File: config.mk
export PLATFORM = ihp-sg13g2
export DESIGN_NAME = word_tx_17bit
export DESIGN_NICKNAME = d
export VERILOG_FILES = /design/src/rtl/word_tx_17bit.sv
export SDC_FILE = /design/constraint.sdc
export NUM_CORES = 1
export LEC_CHECK = 0
export BUFFER_PORTS_ARGS = -buffer_cell sg13g2_buf_2
export CAP_MARGIN = 10
export CORE_ASPECT_RATIO = 1.1
export CORE_MARGIN = 22
export CORE_UTILIZATION = 30
export DETAILED_ROUTE_END_ITERATION = 12
export PLACE_DENSITY = 0.57
export SETUP_SLACK_MARGIN = 0.2
export SLEW_MARGIN = 20
export SYNTH_ARGS = -nofsm -noshare
export SYNTH_HDL_FRONTEND = slang
export SYNTH_SLANG_ARGS = --single-unit
File: constraint.sdc
create_clock -name clk -period 2.25 [get_ports clk]
set_clock_uncertainty 0.2 [all_clocks]
set_input_delay 0.1125 -clock clk [delete_from_list [all_inputs] [get_ports clk]]
set_output_delay 0.1125 -clock clk [all_outputs]
set_load 0.05 [all_outputs]
File: src/rtl/word_tx_17bit.sv
// Framed serial transmitter: start, 17 data bits MSB first, even parity, stop.
// Each bit is held for CLKS_PER_BIT clocks; every output comes straight from a flop.
module word_tx_17bit #(
    parameter int unsigned WIDTH        = 17,
    parameter int unsigned CLKS_PER_BIT = 4
) (
    input  logic             clk,
    input  logic             rst_n,
    input  logic [WIDTH-1:0] data_in,
    input  logic             load,
    output logic             ready,
    output logic             tx,
    output logic             busy,
    output logic             done
);

    localparam int unsigned CNT_W = 16;
    localparam int unsigned BIT_W = $clog2(WIDTH);
    localparam logic [CNT_W-1:0] BAUD_LAST = CNT_W'(CLKS_PER_BIT - 1);
    localparam logic [BIT_W-1:0] BIT_LAST  = BIT_W'(WIDTH - 1);

    typedef enum logic [2:0] {
        IDLE,
        START,
        DATA,
        PARITY,
        STOP
    } state_t;

    state_t             state_q, state_d;
    logic [WIDTH-1:0]   shift_q, shift_d;
    logic               par_q, par_d;
    logic [BIT_W-1:0]   bit_cnt_q, bit_cnt_d;
    logic [CNT_W-1:0]   baud_q, baud_d;
    logic               tx_q, tx_d;
    logic               done_q, done_d;
    logic               ready_q, ready_d;
    logic               busy_q, busy_d;
    logic               baud_last;

    // State and datapath registers; the whole frame is dropped on reset.
    always_ff @(posedge clk or negedge rst_n) begin
        if (!rst_n) begin
            state_q   <= IDLE;
            shift_q   <= '0;
            par_q     <= 1'b0;
            bit_cnt_q <= '0;
            baud_q    <= '0;
            tx_q      <= 1'b1;
            done_q    <= 1'b0;
            ready_q   <= 1'b1;
            busy_q    <= 1'b0;
        end else begin
            state_q   <= state_d;
            shift_q   <= shift_d;
            par_q     <= par_d;
            bit_cnt_q <= bit_cnt_d;
            baud_q    <= baud_d;
            tx_q      <= tx_d;
            done_q    <= done_d;
            ready_q   <= ready_d;
            busy_q    <= busy_d;
        end
    end

    // Next-state logic; outputs are decoded from the next state so each flop
    // shows the value belonging to the cycle it is entering.
    always_comb begin
        state_d   = state_q;
        shift_d   = shift_q;
        par_d     = par_q;
        bit_cnt_d = bit_cnt_q;
        baud_d    = baud_q;
        baud_last = (baud_q == BAUD_LAST);

        if (state_q != IDLE) begin
            baud_d = baud_last ? '0 : baud_q + CNT_W'(1);
        end

        case (state_q)
            IDLE: begin
                if (load) begin
                    shift_d = data_in;
                    par_d   = ^data_in;
                    baud_d  = '0;
                    state_d = START;
                end
            end
            START: begin
                if (baud_last) begin
                    state_d   = DATA;
                    bit_cnt_d = BIT_LAST;
                end
            end
            DATA: begin
                if (baud_last) begin
                    shift_d = shift_q << 1;
                    if (bit_cnt_q == '0) begin
                        state_d = PARITY;
                    end else begin
                        bit_cnt_d = bit_cnt_q - BIT_W'(1);
                    end
                end
            end
            PARITY: begin
                if (baud_last) begin
                    state_d = STOP;
                end
            end
            STOP: begin
                if (baud_last) begin
                    state_d = IDLE;
                end
            end
            default: begin
                state_d = IDLE;
            end
        endcase

        case (state_d)
            START:   tx_d = 1'b0;
            DATA:    tx_d = shift_d[WIDTH-1];
            PARITY:  tx_d = par_d;
            default: tx_d = 1'b1;
        endcase

        done_d  = (state_d == STOP) && (baud_d == BAUD_LAST);
        ready_d = (state_d == IDLE);
        busy_d  = (state_d != IDLE);
    end

    assign tx    = tx_q;
    assign done  = done_q;
    assign ready = ready_q;
    assign busy  = busy_q;

endmodule

==> metrics.md, run 1 <==
| Metric | Value |
|---|---|
| Synth Register Bits | `46` |
| Tot GR Track Use | `4.204%` |
| Yosys warns | `1` |
| Max Freq | `~540 MHz` |
| Rows | `34` |
| Share of cells above drive strength 1 | `between 10% and 20%` |
| Total die area | `around 28000 µm²` |
| Metal3 WL | `between 3000 and 4000 µm` |
| Slew headroom | `between 80 and 90%` |
| Syn Inst Count | `approximately 290` |
| Startpoint of the worst hold path | `par_q` |
| Setup crit start kind | `flop` |
| CTS Buf Count | `9` |
| Most common cell after layout, fill and taps aside | `nand2_1` |
| Inst Count DP | `approximately 320` |
| Pleak | `635.5 nW` |
| Final hold viol count | `0` |
| Final wirelength | `~8300 µm` |
| NumNets Final | `~370` |
| Kind of end point of the critical path | `flop` |
| Reg2reg start | `baud_q[8]` |
| Antenna violations before repair | `0` |
| First-pass GRT wire length | `13350 µm` |
| Final cycle utilization of the critical path | `81.81%` |
| Max layer used | `Metal4` |
| DP HPWL | `6032 µm` |
| CTS tree | `done` |
| Most frequent cells in the layout | `47 x nand2_1, 46 x dfrbpq_1, 28 x o21ai_1, 24 x nor2_1, 23 x buf_2` |
| CP Data Required Time | `~2.2 ns` |
| Syn Area/Cell | `around 16 µm²` |
| DIE WIDTH | `roughly 160 µm` |
| Worst Tran Pin Value | `roughly 0.32 ns` |
| DP Area | `roughly 4800 µm²` |
| Bufs on Longest Clock Path | `2` |
| Metal2 Wirelength | `4781 µm` |
| Final Instance Area | `approximately 5300 µm²` |
| Mapped Nets | `between 300 and 400` |
| Netlist Area Pre-Place | `about 4600 µm²` |
| Yosys cell types | `29` |
| Worst-path fanout max | `8` |
| Clk sinks | `46` |
| Synth area leader | `dfrbpq_1` |
| Metal4 wire len | `approximately 200 µm` |
| Top FF cell, synth | `dfrbpq_1` |
| Post-Layout Cell Count | `~350` |
| Final GP Congestion | `0.4850` |
| Area grow syn2layout | `15.80%` |
| WS Path Type | `flop to flop` |
| Largest net degree at the start of global routing | `9` |
| Synth top area cells | `dfrbpq_1 49%, nand2_1 7.5%, o21ai_1 5.6%` |
| CTS Root Cell | `buf_4` |
| Crit path time final | `1.841 ns` |
| Routed wire per std cell | `23.78 µm` |
| Die height | `173.3 µm` |
| Drt drc | `0` |
| Worst R2R Setup Slack | `0.41 ns` |
| Via count | `between 2000 and 2500` |
| Post-route ant nets | `0` |
| Yosys top cell area share | `around half` |
| CORE AREA | `approximately 15000 µm²` |
| Worst setup path start | `baud_q[8]` |
| Total grt overflow | `0` |
| Final Max Tran Viols | `0` |
| Vias in the first global route | `about 2100` |
| Count of input and output buffers | `23` |
| Initial Util | `a little under a third` |
| CTS clk-pin slew, worst paths | `0.05 ns` |
| Total Power | `approximately 2.7 mW` |
| RSZ-0062 raised after global routing | `no` |
| CTS HTree Levels | `3` |
| HP Class | `flop to flop` |
| Status | `complete, no violations` |
| Max-fanout violation count | `0` |
| Starting DRC count in detailed routing | `~150` |
| TritonRoute pass-1 iters | `4` |
| Via-to-Cell Ratio | `between 6 and 7` |
| Setup violations, final | `0` |
| IO Pins | `24` |
| # Max-Cap Violations | `0` |
| Post-synthesis sequential area ratio | `49.45%` |
| Ant. Diodes | `0` |
| Final setup TNS | `0 ns` |
| CP arrival | `1.76 ns` |
| Power Density | `approximately 510 nW/µm²` |
| Tap cells | `0` |
| Util after Layout | `a little over a third` |
| Peak supply drop | `4.573 mV` |
| Worst skew pair latency | `0.23 ns` |
| # Post-CTS Setup Buffers | `0` |
==> stage by stage <==
| step | setup slack [ns] | hold slack, ns |
|---|---|---|
| finish | 0.4092 | 0.08993 |
| global route | 0.2763 | 0.1017 |
| CTS | 0.3037 | 0.09049 |
| detailed placement | 0.3169 | 0.07899 |
| global placement | 0.3838 | 0.07462 |
| floorplan | 0.6127 | 0.008067 |
==> sequential cells by signal, summed over array words and instances, names as in the netlist, 3 cells and up <==
signal     count
bit_cnt_q      5
state_q        3
baud_q        16
shift_q       17
==> final cells by class <==
class,count,area (µm²)
Clock buffer,9,130.6
Timing Repair Buffer,63,671.3
Fill cell,979,9774
Clock inverter,2,10.89
Sequential cell,46,2253
Multi-Input combinational cell,218,2163
Inverter,9,48.99
==> report_power, final <==
part	internal [mW]	switching, mW
clock network	0.150	0.177
logic	0.303	0.422
registers	1.50	0.142
total	1.95	0.742
==> cell families after synthesis <==
| kind of cell | Yosys count | share of synthesized area (%) |
|---|---|---|
| muxes | 4 | 1.593 |
| DFF | 46 | 49.45 |
| buffers and inverters | 22 | 3.344 |
| AOI/OAI and AO/OA | 60 | 12.92 |
| and+or+nand+nor | 137 | 27.27 |
| xor gates and xnor gates | 17 | 5.415 |
==> layer usage <==
metal	vias up	track usage, %
Metal1	1152	-
Metal2	989	11.89
Metal3	53	5.635
Metal4	0	0
Metal5	-	0
==> worst max-delay path, cell delays in order (launching register included) <==
cell,delay [ns]
dfrbpq_1,0.25
nor4_2,0.18
nand4_1,0.28
nor4_2,0.28
buf_1,0.21
buf_1,0.19
a22oi_1,0.10
nand2_1,0.04
==> Yosys cell counts (5+ instances only) <==
cell      instances
a21oi_1          10
inv_1             9
nand2b_1          5
o21ai_1          28
xnor2_1          13
nand3b_1          6
nand2_1          47
nand4_1           7
buf_2             5
nor2_1           24
dfrbpq_1         46
buf_1             8
nand3_1          13
and2_1            7
a22oi_1          19
==> final timing paths <==
check | to | cells past startpoint
max in group asynchronous | shift_q[1] | 4
worst max register to register | shift_q[15] | 7
worst max-delay path | shift_q[15] | 7
worst min-delay path | par_q | 2
worst min register to register | par_q | 2
min in group asynchronous | baud_q[3] | 2
==> timing repair <==
| item | in CTS | in global routing |
|---|---|---|
| endpoints found under the setup margin | 0 | 9 |
| endpoints found under the hold margin | 23 | 0 |
| hold buffers | 19 | 0 |
| gates resized for setup | 0 | 1 |
No activity file was read; power rests on OpenSTA's default activity.
==> run 2, diff against run 1 <==
--- a/config.mk
+++ b/config.mk
@@ -5,13 +5,14 @@
 export SDC_FILE = /design/constraint.sdc
 export NUM_CORES = 1
 export LEC_CHECK = 0
+export ABC_AREA = 1
 export BUFFER_PORTS_ARGS = -buffer_cell sg13g2_buf_2
 export CAP_MARGIN = 10
 export CORE_ASPECT_RATIO = 1.1
 export CORE_MARGIN = 22
 export CORE_UTILIZATION = 30
 export DETAILED_ROUTE_END_ITERATION = 12
-export PLACE_DENSITY = 0.57
+export PLACE_DENSITY = 0.59
 export SETUP_SLACK_MARGIN = 0.2
 export SLEW_MARGIN = 20
 export SYNTH_ARGS = -nofsm -noshare
==> constraint.sdc (replaced) <==
create_clock -name clk -period 1.5 [get_ports clk]
set_clock_uncertainty 0.2 [all_clocks]
set_input_delay 0.075 -clock clk [delete_from_list [all_inputs] [get_ports clk]]
set_output_delay 0.075 -clock clk [all_outputs]
set_load 0.05 [all_outputs]
==> metrics.md, run 2 <==
| Metric | Value |
|---|---|
| Status | `complete, but fails checks (was complete, no violations)` |
| Failing checks | `negative setup slack` |
| Tap cells | `0 (unchanged)` |
| Metal4 wire len | `274 µm (was 197 µm)` |
| Via-to-Cell Ratio | `5.194 (was 6.323)` |
| Metal3 WL | `3205 µm (was 3272 µm)` |
| Inst Count DP | `409 (was 317)` |
| Metal2 Wirelength | `5421 µm (was 4781 µm)` |
| Mapped Nets | `317 (was 306)` |
| Syn Area/Cell | `14.75 µm² (was 15.94 µm²)` |
| Post-route ant nets | `0 (unchanged)` |
| Post-synthesis sequential area ratio | `51.44% (was 49.45%)` |
| Fill count | `892 (was 979)` |
| HP Class | `input pin to flop (was flop to flop)` |
| Synth area leader | `dfrbpq_1 (unchanged)` |
| Register area | `2268 µm² (was 2253 µm²)` |
| CTS clk-pin slew, worst paths | `0.05 ns (about the same)` |
| First-pass GRT wire length | `14900 µm (was 13350 µm)` |
| # Max-Cap Violations | `0 (unchanged)` |
| Ant. Diodes | `0 (unchanged)` |
| Util after Layout | `42.83% (was 35.07%)` |
| Most frequent cells in the layout | `90 x buf_1, 44 x inv_1, 38 x dfrbpq_1, 38 x buf_2, 35 x nand2_1 (was 47 x nand2_1, 46 x dfrbpq_1, 28 x o21ai_1, 24 x nor2_1, 23 x buf_2)` |
| Yosys cell types | `24 (was 29)` |
| DIE WIDTH | `159.2 µm (was 161.5 µm)` |
| Worst R2R Setup Slack | `-0.24 ns (was 0.41 ns)` |
| Vias in the first global route | `2487 (was 2147)` |
| Final cycle utilization of the critical path | `116.3% (was 81.81%)` |
| CTS tree | `done (unchanged)` |
| Share of cells above drive strength 1 | `24.24% (was 10.95%)` |
| Total die area | `27190 µm² (was 27990 µm²)` |
| Crit path max-delay cell type | `dfrbpq_2 (was nand4_1)` |
| Crit path time final | `1.744 ns (was 1.841 ns)` |
| Reg2reg end | `done (was shift_q[15])` |
| Crit path to | `done (was shift_q[15])` |
| Antenna violations before repair | `0 (unchanged)` |
| Synth Register Bits | `46 (unchanged)` |
| CORE AREA | `14310 µm² (was 15050 µm²)` |
| Pleak | `545.8 nW (was 635.5 nW)` |
| Worst Tran Pin Value | `0.2270 ns (was 0.3170 ns)` |
| R2R cell count | `12 (was 7)` |
| Worst path max stage delay | `0.20 ns (was 0.28 ns)` |
| Synth top area cells | `dfrbpq_1 51%, nand2_1 8.3%, nor2_1 6.1% (was dfrbpq_1 49%, nand2_1 7.5%, o21ai_1 5.6%)` |
| Tot GR Track Use | `4.758% (was 4.204%)` |
| Post-Layout Cell Count | `458 (was 347)` |
| Peak supply drop | `17.17 mV (was 4.573 mV)` |
| NumNets Final | `478 (was 367)` |
| Power Density | `698.5 nW/µm² (was 510.6 nW/µm²)` |
| CP Data Required Time | `1.40 ns (was 2.17 ns)` |
| Total grt overflow | `0 (unchanged)` |
| Top FF cell, synth | `dfrbpq_1 (unchanged)` |
| Post-synthesis xor/xnor area fraction | `5.301% (was 5.415%)` |
| Rows | `33 (was 34)` |
| Largest net degree at the start of global routing | `9 (unchanged)` |
| Clk sinks | `46 (unchanged)` |
| Final hold viol count | `0 (unchanged)` |
| Top-count cell post-synth | `nand2_1 (unchanged)` |
| Largest register FFs | `17 (unchanged)` |
| Setup WS post-layout | `-0.2439 ns (was 0.4092 ns)` |
| Reg2reg start | `baud_q[0] (was baud_q[8])` |
| Worst skew pair latency | `0.24 ns (was 0.23 ns)` |
| Post-synth top cells | `50 x nand2_1, 46 x dfrbpq_1, 46 x inv_1 (was 47 x nand2_1, 46 x dfrbpq_1, 28 x o21ai_1)` |
| Max layer used | `Metal4 (unchanged)` |
| Most common cell after layout, fill and taps aside | `buf_1 (was nand2_1)` |
| Yosys warns | `1 (unchanged)` |
| Final GP Congestion | `0.4653 (was 0.4850)` |
| Main combinational cell family by area after synthesis | `simple AND/OR/NAND/NOR gates (unchanged)` |
| Top flop regs | `shift_q x17, baud_q x16, bit_cnt_q x5 (unchanged)` |
| Worst setup path start | `baud_q[0] (was baud_q[8])` |
| IO Pins | `24 (unchanged)` |
| CTS HTree Levels | `3 (unchanged)` |
| Drt drc | `0 (unchanged)` |
| Largest Register | `shift_q (unchanged)` |
| Compound-Gate Fraction of Synth Area | `10.88% (was 12.92%)` |
| Final wirelength | `8901 µm (was 8251 µm)` |
| Initial Util | `30.62% (was 30.28%)` |
| Count of input and output buffers | `23 (unchanged)` |
| Multi-input logic area | `1969 µm² (was 2163 µm²)` |
| Starting DRC count in detailed routing | `137 (was 147)` |
| Slew headroom | `90.95% (was 87.36%)` |
| TritonRoute pass-1 iters | `4 (unchanged)` |
| Bufs on Longest Clock Path | `2 (unchanged)` |
| Die height | `170.8 µm (was 173.3 µm)` |
| Critical path, cell by cell | `buf_1 -> nand3_1 -> buf_1 -> nor3_2 -> nand2_2 -> a21oi_1 -> nand3_1 -> nor3_2 -> nand3_1 -> nor3_2 -> nand3_1 -> nor3_2 (was nor4_2 -> nand4_1 -> nor4_2 -> buf_1 -> buf_1 -> a22oi_1 -> nand2_1)` |
| Kind of end point of the critical path | `flop (unchanged)` |
| Netlist Area Pre-Place | `4382 µm² (was 4558 µm²)` |
| Routed wire per std cell | `19.43 µm (was 23.78 µm)` |
| Final Instance Area | `6129 µm² (was 5278 µm²)` |
| Via count | `2379 (was 2194)` |
| RSZ-0062 raised after global routing | `yes (was no)` |
| WS Path Type | `flop to flop (unchanged)` |
| CP arrival | `1.65 ns (was 1.76 ns)` |
| Post-synthesis simple-gate area fraction | `25.51% (was 27.27%)` |
| Syn Inst Count | `297 (was 286)` |
| CTS Buf Count | `9 (unchanged)` |
| Max Freq | `573.4 MHz (was 543.2 MHz)` |
| DP Area | `5331 µm² (was 4815 µm²)` |
| Setup crit start kind | `flop (unchanged)` |
| Setup violations, final | `7 (was 0)` |
| Area grow syn2layout | `39.88% (was 15.80%)` |
| DP HPWL | `6599 µm (was 6032 µm)` |
| Worst-path fanout max | `3 (was 8)` |
| Total Power | `4.281 mW (was 2.695 mW)` |
| CTS Root Cell | `buf_4 (unchanged)` |
| Final Max Tran Viols | `0 (unchanged)` |
| Max-fanout violation count | `0 (unchanged)` |
| Post-synthesis mux area share | `0% (was 1.593%)` |
| Worst slack at placement | `-0.2128 ns (was 0.3169 ns)` |
| Yosys top cell area share | `51.44% (was 49.45%)` |
==> run 2: cell count changes after synthesis, moves of 4 or more <==
cell and change:
inv_1 +37, and3_1 -4, o21ai_1 -6, buf_2 -5
mux2_1 -4, nor2_1 +13, nand2_2 +4, nand3b_1 -5
and2_1 -4, nor3_1 +6, and4_1 -4
==> run 2: through the flow <==
| step | setup TNS [ns] | hold slack [ns] |
|---|---|---|
| after detailed placement | -0.9561 | 0.07961 |
| after CTS | -0.6209 | 0.07004 |
| after floorplan | -0.4322 | -0.02799 |
| after global routing | -2.349 | 0.09116 |
| final | -0.7976 | 0.08164 |
| after global placement | -0.6585 | 0.07142 |
==> run 2: worst max-delay path, delay by kind of cell, from the launching register on <==
kind                   cells  cell delay, ns
and+or+nand+nor            9            0.93
AOI/OAI and AO/OA          1            0.09
buffers and inverters      2            0.20
DFF                        1            0.20
==> run 2: logic make-up after synthesis <==
kind of cell    Yosys count
simple gates            134
buf+inv                  53
compound gates           48
flops                    46
xor+xnor                 16
==> run 2: report_power, final <==
| group | switching (mW) | internal (mW) |
|---|---|---|
| Combinational | 0.748 | 0.646 |
| Sequential | 0.143 | 2.25 |
| Clock | 0.273 | 0.225 |
| Total | 1.16 | 3.12 |
==> run 2: worst min-delay path by stage <==
| stage | start | endpoint | slack (ns) | cells past startpoint |
|---|---|---|---|---|
| floorplan | rst_n | baud_q[10] | -0.03 | 0 |
| global placement | data_in[0] | shift_q[0] | 0.07 | 3 |
| detailed placement | data_in[0] | shift_q[0] | 0.08 | 3 |
| CTS | load | baud_q[4] | 0.07 | 6 |
| global route | load | baud_q[4] | 0.09 | 6 |
| finish | load | baud_q[4] | 0.08 | 6 |
==> run 2: cell type report <==
class	instances	share of cell area [%]
multi-input cells	198	32.12
inverters	48	4.440
repair buffers	155	24.13
flip-flops and latches	46	37.00
clock inverters	2	0.1776
clock buffers	9	2.131
==> run 2: layer usage <==
metal / GRT usage [%] / vias up
Metal4: 0.2230 / 0
Metal3: 6.099 / 28
Metal5: 0 / -
Metal2: 13.83 / 1026
Metal1: - / 1325
==> run 2: what timing repair did <==
item,CTS,global route
hold endpoints to repair,24,0
hold buffers,19,0
resized for setup,36,14
setup buffers,12,7
setup endpoints to repair,37,39
pin swaps,10,11
==> run 3, diff against run 2 <==
--- a/config.mk
+++ b/config.mk
@@ -5,7 +5,6 @@
 export SDC_FILE = /design/constraint.sdc
 export NUM_CORES = 1
 export LEC_CHECK = 0
-export ABC_AREA = 1
 export BUFFER_PORTS_ARGS = -buffer_cell sg13g2_buf_2
 export CAP_MARGIN = 10
 export CORE_ASPECT_RATIO = 1.1
==> metrics.md, run 3 (synthesis gave the netlist of run 1 again) <==
| Metric | Value |
|---|---|
| DP HPWL | `6482 µm (was 6599 µm)` |
| # Max-Cap Violations | `0 (unchanged)` |
| CP Data Required Time | `1.41 ns (was 1.40 ns)` |
| Util after Layout | `41.00% (was 42.83%)` |
| Pleak | `587.2 nW (was 545.8 nW)` |
| Largest net degree at the start of global routing | `9 (unchanged)` |
| Clk sinks | `46 (unchanged)` |
| HP Class | `input pin to flop (unchanged)` |
| Largest Register | `shift_q (unchanged)` |
| NumNets Final | `440 (was 478)` |
| Via count | `2471 (was 2379)` |
| Final Instance Area | `6171 µm² (was 6129 µm²)` |
| Status | `complete, no violations (was complete, but fails checks)` |
| Register area | `2270 µm² (was 2268 µm²)` |
| Tot GR Track Use | `4.670% (was 4.758%)` |
| Drt drc | `0 (unchanged)` |
| Ant. Diodes | `0 (unchanged)` |
| Top flop regs | `shift_q x17, baud_q x16, bit_cnt_q x5 (unchanged)` |
| Most common cell after layout, fill and taps aside | `buf_1 (unchanged)` |
| Total grt overflow | `0 (unchanged)` |
| Peak supply drop | `6.440 mV (was 17.17 mV)` |
| CTS clk-pin slew, worst paths | `0.05 ns (about the same)` |
| Fill count | `958 (was 892)` |
| Metal3 WL | `3414 µm (was 3205 µm)` |
| Final GP Congestion | `0.4843 (was 0.4653)` |
| RSZ-0062 raised after global routing | `yes (unchanged)` |
| Setup WS post-layout | `0.01351 ns (was -0.2439 ns)` |
| Antenna violations before repair | `0 (unchanged)` |
| CTS tree | `done (unchanged)` |
| Area grow syn2layout | `35.39% (was 39.88%)` |
| WS Path Type | `flop to flop (unchanged)` |
| Final hold viol count | `0 (unchanged)` |
| Crit path time final | `1.486 ns (was 1.744 ns)` |
| CTS Root Cell | `buf_4 (unchanged)` |
| Initial Util | `30.28% (was 30.62%)` |
| Final Max Tran Viols | `0 (unchanged)` |
| CORE AREA | `15050 µm² (was 14310 µm²)` |
| Vias in the first global route | `2456 (was 2487)` |
| Setup crit start kind | `flop (unchanged)` |
| Max-fanout violation count | `0 (unchanged)` |
| Worst-path fanout max | `3 (unchanged)` |
| Final cycle utilization of the critical path | `99.10% (was 116.3%)` |
| Metal2 Wirelength | `5606 µm (was 5421 µm)` |
| Share of cells above drive strength 1 | `23.76% (was 24.24%)` |
| Die height | `173.3 µm (was 170.8 µm)` |
| Routed wire per std cell | `22.11 µm (was 19.43 µm)` |
| Worst Tran Pin Value | `0.2581 ns (was 0.2270 ns)` |
| Worst slack at placement | `-0.03001 ns (was -0.2128 ns)` |
| Power Density | `730.7 nW/µm² (was 698.5 nW/µm²)` |
| Tap cells | `0 (unchanged)` |
| DIE WIDTH | `161.5 µm (was 159.2 µm)` |
| TritonRoute pass-1 iters | `4 (unchanged)` |
| Final Hold Slack | `0.06333 ns (was 0.08164 ns)` |
| CP arrival | `1.40 ns (was 1.65 ns)` |
| Max Freq | `672.7 MHz (was 573.4 MHz)` |
| Final wirelength | `9396 µm (was 8901 µm)` |
| IO Pins | `24 (unchanged)` |
| Total die area | `27990 µm² (was 27190 µm²)` |
| Largest register FFs | `17 (unchanged)` |
| Count of input and output buffers | `23 (unchanged)` |
| Metal4 wire len | `369 µm (was 274 µm)` |
| Multi-input logic area | `2235 µm² (was 1969 µm²)` |
| Rows | `34 (was 33)` |
| Starting DRC count in detailed routing | `126 (was 137)` |
| DP Area | `5135 µm² (was 5331 µm²)` |
| Most frequent cells in the layout | `63 x buf_1, 47 x buf_2, 44 x nand2_1, 37 x dfrbpq_1, 28 x o21ai_1 (was 90 x buf_1, 44 x inv_1, 38 x dfrbpq_1, 38 x buf_2, 35 x nand2_1)` |
| Setup violations, final | `0 (was 7)` |
| CTS Buf Count | `9 (unchanged)` |
| Slew headroom | `89.71% (was 90.95%)` |
| Kind of end point of the critical path | `flop (unchanged)` |
| Worst skew pair latency | `0.24 ns (about the same)` |
| CTS HTree Levels | `3 (unchanged)` |
| Bufs on Longest Clock Path | `2 (unchanged)` |
| Post-route ant nets | `0 (unchanged)` |
| Max layer used | `Metal5 (was Metal4)` |
| Total Power | `4.509 mW (was 4.281 mW)` |
| Via-to-Cell Ratio | `5.814 (was 5.194)` |
| First-pass GRT wire length | `14990 µm (was 14900 µm)` |
-- run 3: cell count changes in the layout (fill, tap and decap cells not counted), moves of 5 or more --
cell           before  now
inv_1              44   11
nor2_1             27   18
dlygate4sd3_1      19   11
o21ai_1            22   28
nand2_2            19    3
nor3_2              8    2
nand2_1            35   44
inv_2               6    0
dlygate4sd2_1       0    8
buf_2              38   47
nand3b_1            1    6
buf_1              90   63
-- run 3: layout make-up --
cell class	count	share of cell area [%]
clock buffer	14	2.705
clock inverter	2	0.1764
inverter	9	0.7939
multi-input combinational	218	36.22
sequential	46	36.78
timing repair buffer	136	23.32
-- run 3: layer usage --
layer | vias to the layer above | GRT usage, %
Metal1 | 1312 | -
Metal2 | 1092 | 13.14
Metal3 | 65 | 6.134
Metal4 | 2 | 0.2252
Metal5 | - | 0
-- run 3: critical path, stage by stage, from the launching register on --
cell and delay, ns:
dfrbpq_2 0.19, nor4_2 0.15, nand4_1 0.12, buf_2 0.12
nor4_2 0.11, buf_2 0.13, nand3b_1 0.10, mux2_1 0.15
nor2b_1 0.08
-- run 3: per-stage QoR --
| step | setup TNS [ns] | std cells |
|---|---|---|
| 3_3_place_gp | -0.006629 | 356 |
| 6_report | 0 | 425 |
| 2_1_floorplan | -0.002708 | 286 |
| 4_1_cts | 0 | 409 |
| 3_5_place_dp | -0.2413 | 356 |
| 5_1_grt | -0.4884 | 425 |
-- run 3: path summary, 6_finish.rpt --
kind | startpoint | end | slack, ns | depth (start not counted)
worst min register to register | shift_q[8] | shift_q[8] | 0.09 | 2
worst min-delay path | data_in[11] | shift_q[11] | 0.06 | 4
worst max register to register | baud_q[11] | bit_cnt_q[3] | 0.01 | 8
worst max-delay path | baud_q[11] | bit_cnt_q[3] | 0.01 | 8
min in group asynchronous | rst_n | shift_q[9] | 0.25 | 2
max in group asynchronous | rst_n | busy | 0.52 | 4
-- run 3: where the power goes --
part | switching [mW] | internal, mW | total (mW)
sequential | 0.175 | 2.26 | 2.44
clock | 0.288 | 0.262 | 0.550
combinational | 0.799 | 0.723 | 1.52
total | 1.26 | 3.25 | 4.51
-- run 3: what timing repair did --
| item | CTS | global route |
|---|---|---|
| setup buffers | 18 | 16 |
| hold buffers | 19 | 0 |
| resized for setup | 36 | 28 |
| pin swaps | 21 | 34 |
| endpoints found under the hold margin | 25 | 0 |
| endpoints found under the setup margin | 37 | 41 |
| cloned | 0 | 0 |
